==> config.mk <==
export PLATFORM = asap7
export DESIGN_NAME = cache_assoc_nway_wb
export DESIGN_NICKNAME = d
export VERILOG_FILES = /design/src/rtl/cache_pkg.sv /design/src/rtl/cache_lru_ages.sv /design/src/rtl/cache_assoc_nway_wb.sv
export SDC_FILE = /design/constraint.sdc
export NUM_CORES = 1
export LEC_CHECK = 0
export BUFFER_PORTS_ARGS = -buffer_cell BUFx4_ASAP7_75t_R
export CORE_MARGIN = 1.2
export CORE_UTILIZATION = 30
export CORNER = WC
export DETAILED_ROUTE_END_ITERATION = 8
export SLEW_MARGIN = 20
export SYNTH_ARGS = -nofsm -noshare
export SYNTH_HDL_FRONTEND = slang
export SYNTH_SLANG_ARGS = --single-unit
==> constraint.sdc <==
# times in ps, capacitances in fF
create_clock -name clock -period 770 [get_ports clock]
set_input_delay 77 -clock clock [delete_from_list [all_inputs] [get_ports clock]]
set_output_delay 77 -clock clock [all_outputs]
set_load 2 [all_outputs]
==> src/rtl/cache_pkg.sv <==
// Shared definitions for the N-way write-back cache: FSM encoding and width helpers.
package cache_pkg;

    typedef enum logic [2:0] {
        ST_IDLE      = 3'd0,
        ST_LOOKUP    = 3'd1,
        ST_WRITEBACK = 3'd2,
        ST_REFILL    = 3'd3,
        ST_RESPOND   = 3'd4
    } state_t;

    function automatic int clog2(input int n);
        int r;
        r = 0;
        while ((1 << r) < n) r++;
        return r;
    endfunction

    // Stored line word is {tag, data}; valid/dirty/age live in separate control arrays.
    localparam int DATA_LSB = 0;

    function automatic int tag_lsb(input int data_w);
        return data_w;
    endfunction

    function automatic int line_w(input int tag_w, input int data_w);
        return tag_w + data_w;
    endfunction

endpackage

==> src/rtl/cache_lru_ages.sv <==
// True-LRU age update for one set: accessed way -> 0, younger ways age by one.
module cache_lru_ages
    import cache_pkg::*;
#(
    parameter int WAYS = 2
) (
    input  logic [WAYS*clog2(WAYS)-1:0] ages_in,
    input  logic [clog2(WAYS)-1:0]      acc_way,
    output logic [WAYS*clog2(WAYS)-1:0] ages_out,
    output logic [clog2(WAYS)-1:0]      lru_way
);

    localparam int AW = clog2(WAYS);

    logic [AW-1:0] old_age;

    always_comb begin
        old_age  = ages_in[acc_way*AW +: AW];
        ages_out = ages_in;
        lru_way  = '0;
        for (int w = 0; w < WAYS; w++) begin
            if (AW'(w) == acc_way)
                ages_out[w*AW +: AW] = '0;
            else if (ages_in[w*AW +: AW] < old_age)
                ages_out[w*AW +: AW] = ages_in[w*AW +: AW] + 1'b1;
            if (ages_in[w*AW +: AW] == AW'(WAYS-1))
                lru_way = AW'(w);
        end
    end

endmodule

==> src/rtl/cache_assoc_nway_wb.sv <==
// N-way set-associative write-back, write-allocate cache with true-LRU replacement
// and req/ack handshaked memory port (one word per block).
module cache_assoc_nway_wb
    import cache_pkg::*;
#(
    parameter int WAYS    = 2,
    parameter int INDEX_W = 1,
    parameter int TAG_W   = 4,
    parameter int DATA_W  = 8
) (
    input  logic                     clock,
    input  logic                     reset,
    input  logic                     req_valid,
    output logic                     req_ready,
    input  logic                     req_write,
    input  logic [TAG_W+INDEX_W-1:0] req_addr,
    input  logic [DATA_W-1:0]        req_wdata,
    output logic                     resp_valid,
    output logic                     resp_hit,
    output logic [DATA_W-1:0]        resp_rdata,
    output logic                     mem_req,
    output logic                     mem_write,
    output logic [TAG_W+INDEX_W-1:0] mem_addr,
    output logic [DATA_W-1:0]        mem_wdata,
    input  logic                     mem_ack,
    input  logic [DATA_W-1:0]        mem_rdata
);

    localparam int SETS   = 1 << INDEX_W;
    localparam int AW     = clog2(WAYS);
    localparam int ADDR_W = TAG_W + INDEX_W;
    localparam int LW     = line_w(TAG_W, DATA_W);
    localparam int TL     = tag_lsb(DATA_W);

    state_t state_q, state_d;

    logic [WAYS-1:0]    valid_q [SETS];
    logic [WAYS-1:0]    dirty_q [SETS];
    logic [WAYS*AW-1:0] ages_q  [SETS];
    logic [LW-1:0]      line_q  [SETS][WAYS];

    logic              req_wr_q;
    logic [ADDR_W-1:0] req_addr_q;
    logic [DATA_W-1:0] req_wdata_q;
    logic [AW-1:0]     way_q;
    logic              resp_hit_q;
    logic [DATA_W-1:0] resp_rdata_q;

    logic [INDEX_W-1:0] idx;
    logic [TAG_W-1:0]   tag;
    logic               hit, vic_dirty, hit_st, fill_st, fill_ld;
    logic [AW-1:0]      hit_way, victim, lru_way, acc_way, fill_way;
    logic [WAYS*AW-1:0] ages_upd;

    assign idx = req_addr_q[INDEX_W-1:0];
    assign tag = req_addr_q[ADDR_W-1:INDEX_W];

    // Victim preference: lowest-numbered invalid way, otherwise the LRU way.
    always_comb begin
        hit     = 1'b0;
        hit_way = '0;
        victim  = lru_way;
        for (int w = WAYS-1; w >= 0; w--)
            if (!valid_q[idx][w]) victim = AW'(w);
        for (int w = 0; w < WAYS; w++)
            if (valid_q[idx][w] && line_q[idx][w][TL +: TAG_W] == tag) begin
                hit     = 1'b1;
                hit_way = AW'(w);
            end
    end

    assign acc_way   = hit ? hit_way : victim;
    assign vic_dirty = valid_q[idx][victim] && dirty_q[idx][victim];
    assign hit_st    = (state_q == ST_LOOKUP) && hit && req_wr_q;
    assign fill_st   = ((state_q == ST_LOOKUP) && !hit && req_wr_q && !vic_dirty) ||
                       ((state_q == ST_WRITEBACK) && mem_ack && req_wr_q);
    assign fill_ld   = (state_q == ST_REFILL) && mem_ack;
    assign fill_way  = (state_q == ST_LOOKUP) ? victim : way_q;

    cache_lru_ages #(.WAYS(WAYS)) u_lru (
        .ages_in  (ages_q[idx]),
        .acc_way  (way_q),
        .ages_out (ages_upd),
        .lru_way  (lru_way)
    );

    always_comb begin
        state_d = state_q;
        case (state_q)
            ST_IDLE:      if (req_valid) state_d = ST_LOOKUP;
            ST_LOOKUP:
                if (hit)            state_d = ST_RESPOND;
                else if (vic_dirty) state_d = ST_WRITEBACK;
                else if (!req_wr_q) state_d = ST_REFILL;
                else                state_d = ST_RESPOND;
            ST_WRITEBACK: if (mem_ack) state_d = req_wr_q ? ST_RESPOND : ST_REFILL;
            ST_REFILL:    if (mem_ack) state_d = ST_RESPOND;
            ST_RESPOND:   state_d = ST_IDLE;
            default:      state_d = ST_IDLE;
        endcase
    end

    always_comb begin
        req_ready  = (state_q == ST_IDLE);
        resp_valid = (state_q == ST_RESPOND);
        resp_hit   = resp_hit_q;
        resp_rdata = resp_rdata_q;
        mem_req    = 1'b0;
        mem_write  = 1'b0;
        mem_addr   = '0;
        mem_wdata  = '0;
        case (state_q)
            ST_WRITEBACK: begin
                mem_req   = 1'b1;
                mem_write = 1'b1;
                mem_addr  = {line_q[idx][way_q][TL +: TAG_W], idx};
                mem_wdata = line_q[idx][way_q][DATA_LSB +: DATA_W];
            end
            ST_REFILL: begin
                mem_req  = 1'b1;
                mem_addr = req_addr_q;
            end
            default: ;
        endcase
    end

    // Control state: cleared asynchronously so an abandoned transaction leaves no line behind.
    always_ff @(posedge clock or posedge reset) begin
        if (reset) begin
            state_q      <= ST_IDLE;
            way_q        <= '0;
            resp_hit_q   <= 1'b0;
            resp_rdata_q <= '0;
            for (int s = 0; s < SETS; s++) begin
                valid_q[s] <= '0;
                dirty_q[s] <= '0;
                for (int w = 0; w < WAYS; w++)
                    ages_q[s][w*AW +: AW] <= AW'(w);
            end
        end else begin
            state_q <= state_d;
            if (state_q == ST_LOOKUP) begin
                way_q        <= acc_way;
                resp_hit_q   <= hit;
                resp_rdata_q <= req_wr_q ? req_wdata_q : line_q[idx][hit_way][DATA_LSB +: DATA_W];
            end
            if (hit_st)
                dirty_q[idx][hit_way] <= 1'b1;
            if (fill_st || fill_ld) begin
                valid_q[idx][fill_way] <= 1'b1;
                dirty_q[idx][fill_way] <= fill_st;
            end
            if (fill_ld)
                resp_rdata_q <= mem_rdata;
            if (state_q == ST_RESPOND)
                ages_q[idx] <= ages_upd;
        end
    end

    always_ff @(posedge clock) begin
        if (state_q == ST_IDLE && req_valid) begin
            req_wr_q    <= req_write;
            req_addr_q  <= req_addr;
            req_wdata_q <= req_wdata;
        end
        if (hit_st)
            line_q[idx][hit_way][DATA_LSB +: DATA_W] <= req_wdata_q;
        if (fill_st)
            line_q[idx][fill_way] <= {tag, req_wdata_q};
        if (fill_ld)
            line_q[idx][fill_way] <= {tag, mem_rdata};
    end

endmodule
==> results of run 1 <==
-- power by group --
group | internal (mW) | total, mW | switching, mW
sequential | 0.185 | 0.228 | 0.0426
clock | 0.0247 | 0.0599 | 0.0352
combinational | 0.202 | 0.393 | 0.190
total | 0.411 | 0.680 | 0.268
-- kinds of logic (layout without fill, tap and decap cells) --
kind of cell / count (synthesis) / after routing / share of synthesized area [%]
AO/OA/AOI/OAI: 189 / 189 / 29.40
XOR/XNOR: 16 / 16 / 3.596
buffers and inverters: 67 / 107 / 6.752
other: 1 / 25 / 0.05993
AND/OR/NAND/NOR: 179 / 179 / 22.03
flip-flops: 88 / 88 / 38.15
-- stage by stage --
stage,utilization [%],setup slack (ps)
2_1_floorplan,-,192.6
6_report,34.02,104.2
5_1_grt,34.02,78.07
4_1_cts,34.02,100.7
3_3_place_gp,33.39,118.2
3_5_place_dp,33.39,105.3
-- critical path, delay by kind of cell, from the launching register on --
family                 cells  cell delay [ps]
AO/OA/AOI/OAI              3              135
buffers and inverters      2              121
flip-flops                 1              123
AND/OR/NAND/NOR            3              216
XOR/XNOR                   1               47
-- state kept, by name, summed over array words and instances (netlist names), named ones only --
signal,cells
req_addr_q,5
way_q,1
req_wr_q,1
resp_hit,1
dirty_q,4
line_q,48
req_wdata_q,8
ages_q,4
resp_rdata,8
valid_q,4
state_q,3
-- layout make-up --
type	instances	area [µm²]	share of cell area (%)
Tie cell	25	1.094	1.343
Clock inverter	2	0.1750	0.2149
Multi-Input combinational cell	384	40.17	49.34
Timing Repair Buffer	66	6.299	7.736
Tap cell	114	3.324	4.083
Inverter	27	1.196	1.468
Sequential cell	88	27.85	34.20
Clock buffer	12	1.312	1.612
-- synth_stat cells (2+ instances only) --
master / n
AND2x2: 63
AND3x1: 9
AND4x1: 3
AND5x1: 4
AO21x1: 50
AO221x1: 8
AO22x1: 2
AO32x1: 3
AOI211x1: 9
AOI21x1: 36
AOI22x1: 16
BUFx12f: 2
BUFx2: 26
BUFx3: 7
BUFx6f: 4
DFFASRHQNx1: 25
DFFHQNx1: 63
INVx1: 26
NAND2x1: 49
NAND2x2: 2
NOR2x1: 28
OA211x2: 15
OA21x2: 44
OA222x2: 3
OR2x2: 6
OR3x1: 10
OR4x1: 2
OR5x1: 2
XNOR2x1: 4
XNOR2x2: 4
XOR2x2: 8
-- layer usage --
layer / vias up / share of wire [%] / GRT usage (%)
M1: 1954 / - / -
M6: 0 / 0 / 0
M2: 2837 / 42 / 14.71
M3: 273 / 49 / 13.21
M5: 0 / 2.2 / 1.585
M4: 45 / 7.0 / 1.723
M7: - / 0 / 0
-- worst paths after layout --
| check | depth (start not counted) | endpoint |
|---|---|---|
| setup reg to reg | 9 | line_q[1][2] |
| hold reg to reg | 1 | line_q[0][10] |
| max in group asynchronous | 3 | ages_q[1] |
| hold / removal | 2 | req_wdata_q[2] |
| min in group asynchronous | 3 | resp_rdata[4] |
| setup / recovery | 9 | line_q[1][2] |
==> impl_metrics.json, run 1 <==
{
  "grt_pass1_wl_um": 2625,
  "crit_required_ps": 846,
  "grt_max_degree": 29,
  "endpoint_kind": "register",
  "synth-seq-area-share_pct": 38.15,
  "fmax_mhz": 1502,
  "die_h_um": 18.00,
  "finalCritPeriodShare_pct": 86.47,
  "grt_use_total_pct": 6.433,
  "postRouteAntennaNets": 0,
  "fin_nets": 627,
  "p_per_area_nw_per_um2": 8357,
  "num_io_pins": 52,
  "ys_top_cells_by_area": "DFFHQNx1 25%, DFFASRHQNx1 13%, AND2x2 7.6%",
  "layout-drive-gt1-share_pct": 37.91,
  "hold_viol_final": 0,
  "num_rows": 57,
  "routed_wl_um": 1707,
  "relSlewSlack_pct": 34.19,
  "synth_top_cell_area_share_pct": 25.17,
  "setup_viol": 0,
  "port_buffers": 51,
  "dr.pass1.iters": 4,
  "synth_top_area_cell": "DFFHQNx1",
  "wl_m2_um": 710,
  "grt_pass1_vias": 4783,
  "route.m3.wl_um": 839,
  "grt_overflow": 0,
  "ir_drop_uv": 2001,
  "max_stage_delay_ps": 127,
  "dieArea_um2": 323.9,
  "cts-root-buf": "BUFx4",
  "synth.distinct_cells": 38,
  "clock_latency_ps": 96,
  "post_cts_resized": 0,
  "synth_cells": 540,
  "layout_common_cells": "63 x AND2x2, 63 x DFFHQNx1, 60 x BUFx4",
  "p_leak_nw": 889.4,
  "ys.flop_type": "DFFHQNx1",
  "cp-start-kind": "register",
  "instances_no_fill": 718,
  "hold_path_startpoint": "req_wdata[2]",
  "initial_utilization_pct": 30.49,
  "cts_setup_buffers": 0,
  "drtIter0Drc": 100,
  "cp_max_fo": 17,
  "antenna_cells": 0,
  "worstMarginPinSlew_ps": 210.6,
  "fp.dieW_um": 18.00,
  "wl_m4_um": 119,
  "ys_ff_latch": 88,
  "nFillCells": 1117,
  "slowest_stage": "OR5x1",
  "numClockSinks": 88,
  "crit_type": "register to register",
  "yosysWarnings": 1,
  "min_path_type": "input pin to register",
  "holdBufCountCts": 0,
  "finClkSkew_ps": 6.544,
  "r2r_slack_ps": 104,
  "ys_async_sr_fraction_pct": 28.41,
  "cts_max_level": 3,
  "finalPower_mw": 0.6803,
  "cts.clk_slew.worst_paths_ps": 39,
  "holdWs_ps": 21.29,
  "cts_tree": "built",
  "dp_cells": 704,
  "cp_data_arrival_time_ps": 741,
  "syn_area_per_cell_um2": 0.1352,
  "via_per_inst": 7.116,
  "drv_cap": 0,
  "drc": 0,
  "dpl_cell_area_um2": 79.93,
  "rsz0062_at_grt": "false",
  "wl_per_cell_um": 2.377,
  "dr_total_vias": 5109,
  "area_delta_synth_final_pct": 11.55,
  "hpwl_um": 1269,
  "clockBufferDepth": 2,
  "synth_area_um2": 72.99,
  "status": "finished, final reports clean",
  "finalWeightedCongestion": 0.5639,
  "min_period_ps": 665.8,
  "fin_setup_tns_ps": 0,
  "numCtsBuffers": 9,
  "crit_chain": "INVx2, AO21x1, XOR2x2, OR5x1, OR2x2, AO221x1, BUFx2, NAND2x1, OA21x2",
  "final_area_um2": 81.41,
  "slew_violations": 0,
  "design.core.area_um2": 239.3
}
No activity file was read; power rests on OpenSTA's default activity.
==> run 2: changes to the inputs <==
--- a/config.mk
+++ b/config.mk
@@ -7,9 +7,10 @@
 export LEC_CHECK = 0
 export BUFFER_PORTS_ARGS = -buffer_cell BUFx4_ASAP7_75t_R
 export CORE_MARGIN = 1.2
-export CORE_UTILIZATION = 30
+export CORE_UTILIZATION = 45
 export CORNER = WC
 export DETAILED_ROUTE_END_ITERATION = 8
+export PLACE_DENSITY = 0.65
 export SLEW_MARGIN = 20
 export SYNTH_ARGS = -nofsm -noshare
 export SYNTH_HDL_FRONTEND = slang
==> run 2 against run 1 <==
Global-route usage grew 2.3 points. Worst hold slack lost 1.9 ps. Maximum frequency down 0.46%. Clock power is 39% higher. Combinational power barely moved. Non-clock buffer count stayed put. Count of clock-buffer cells in the layout up 1. First-iteration DRC count increased by 9.0%. Power increased by 3.1%. Via count up 0.35%. Sequential power is essentially flat. Largest power group unchanged.
==> impl_metrics.json, run 2 (same netlist as run 1, synthesis figures left out) <==
{
  "status": "finished, final reports clean",
  "wl_m2_um": 654,
  "cts_setup_buffers": 0,
  "design.core.area_um2": 157.6,
  "p_per_area_nw_per_um2": 8580,
  "routed_wl_um": 1608,
  "initial_utilization_pct": 46.31,
  "reg2reg_to": "line_q[1][2]",
  "path_depth": 9,
  "cp_top_family": "simple AND/OR/NAND/NOR gates",
  "numCtsBuffers": 9,
  "numClockSinks": 88,
  "min_period_ps": 668.8,
  "cp_max_fo": 17,
  "grt_pass1_wl_um": 2494,
  "clockBufferDepth": 2,
  "dr.pass1.iters": 4,
  "cts-root-buf": "BUFx4",
  "finClkSkew_ps": 7.551,
  "r2r_slack_ps": 101,
  "rsz0062_at_grt": "false",
  "relSlewSlack_pct": 24.68,
  "num_rows": 46,
  "grt_use_total_pct": 8.747,
  "min_path_type": "input pin to register",
  "ir_drop_uv": 2203,
  "die_h_um": 15.14,
  "cp-start-kind": "register",
  "route.m3.wl_um": 771,
  "post_cts_resized": 0,
  "worstMarginPinSlew_ps": 241.0,
  "slowest_stage": "DFFHQNx1",
  "drtIter0Drc": 109,
  "fin_setup_tns_ps": 0,
  "crit_chain": "INVx2, AO21x1, XNOR2x2, AND5x1, OR4x1, AO221x1, BUFx2, NAND2x1, OA21x2",
  "nFillCells": 875,
  "finalWeightedCongestion": 0.5911,
  "cp_data_arrival_time_ps": 746,
  "endpoint_kind": "register",
  "cts.clk_slew.worst_paths_ps": 41,
  "regMostFlops": "line_q",
  "endpoint": "line_q[1][2]",
  "layout-drive-gt1-share_pct": 38.12,
  "dr_total_vias": 5127,
  "cts_max_level": 3,
  "path_buf_inv": 2,
  "dp_slack_ps": 110.3,
  "crit_type": "register to register",
  "area_delta_synth_final_pct": 12.01,
  "grt_overflow": 0,
  "layout_common_cells": "63 x AND2x2, 63 x DFFHQNx1, 60 x BUFx4",
  "finalCritPeriodShare_pct": 86.86,
  "dieArea_um2": 229.1,
  "hpwl_um": 1203,
  "crit_required_ps": 847,
  "wl_per_cell_um": 2.304,
  "fmax_mhz": 1495,
  "cts_tree": "built",
  "postRouteAntennaNets": 0,
  "via_per_inst": 7.345,
  "port_buffers": 51,
  "wl_m4_um": 134,
  "max_stage_delay_ps": 125,
  "drc": 0,
  "setup_viol": 0,
  "slew_violations": 0,
  "antenna_cells": 0,
  "p_leak_nw": 912.3,
  "clock_latency_ps": 97,
  "holdBufCountCts": 0,
  "ff2ff_path_depth": 9,
  "fp.dieW_um": 15.14,
  "grt_max_degree": 29,
  "num_io_pins": 52,
  "largest_reg_flops": 48,
  "fin_nets": 627,
  "hold_viol_final": 0,
  "drv_cap": 0,
  "fin_ws_ps": 101.2,
  "grt_pass1_vias": 4806
}
run 2: where the power goes:
group / leakage [nW] / switching [mW] / internal, mW
Clock: 45.1 / 0.0388 / 0.0441
Combinational: 600 / 0.188 / 0.203
Sequential: 267 / 0.0422 / 0.185
run 2: area by class of cell:
cell class              count  area (µm²)  area share [%]
clock inverters             3      0.3062          0.3745
tie cells                  25       1.094           1.338
flip-flops and latches     88       27.85           34.06
inverters                  27       1.196           1.462
repair buffers             66       6.371           7.794
multi-input cells         384       40.17           49.13
well taps                  92       2.683           3.282
clock buffers              13       2.085           2.550
run 2: metal layers:
| layer | vias up | GRT usage [%] | part of all wire, % |
|---|---|---|---|
| M2 | 2848 | 20.06 | 41 |
| M3 | 272 | 17.18 | 48 |
| M5 | 0 | 2.806 | 3.0 |
| M6 | 0 | 0 | 0 |
| M7 | - | 0 | 0 |
| M1 | 1957 | - | - |
| M4 | 50 | 2.537 | 8.3 |
run 2: how the worst min path moves through the flow:
| stage | start | to | slack [ps] | cells past startpoint |
|---|---|---|---|---|
| 3_5_place_dp | line_q[0][11] | line_q[0][11] | 77 | 1 |
| 4_1_cts | req_wdata[5] | req_wdata_q[5] | 16 | 2 |
| 5_1_grt | req_wdata[5] | req_wdata_q[5] | 10 | 2 |
| 2_1_floorplan | line_q[0][8] | line_q[0][8] | 73 | 1 |
| 6_report | req_addr[4] | req_addr_q[4] | 19 | 2 |
| 3_3_place_gp | line_q[0][20] | line_q[0][20] | 77 | 1 |
run 2: per-stage QoR:
step | hold slack (ps) | utilization [%] | total power [mW] | cells | instance area [µm²]
global placement | 77.36 | 50.35 | 0.6185 | 682 | 79.36
finish | 19.41 | 51.87 | 0.7015 | 698 | 81.75
floorplan | 73.04 | - | 0.5652 | 564 | 74.04
detailed placement | 77.23 | 50.35 | 0.6224 | 682 | 79.36
CTS | 16.38 | 51.87 | 0.7022 | 698 | 81.75
global route | 10.31 | 51.87 | 0.7273 | 698 | 81.75
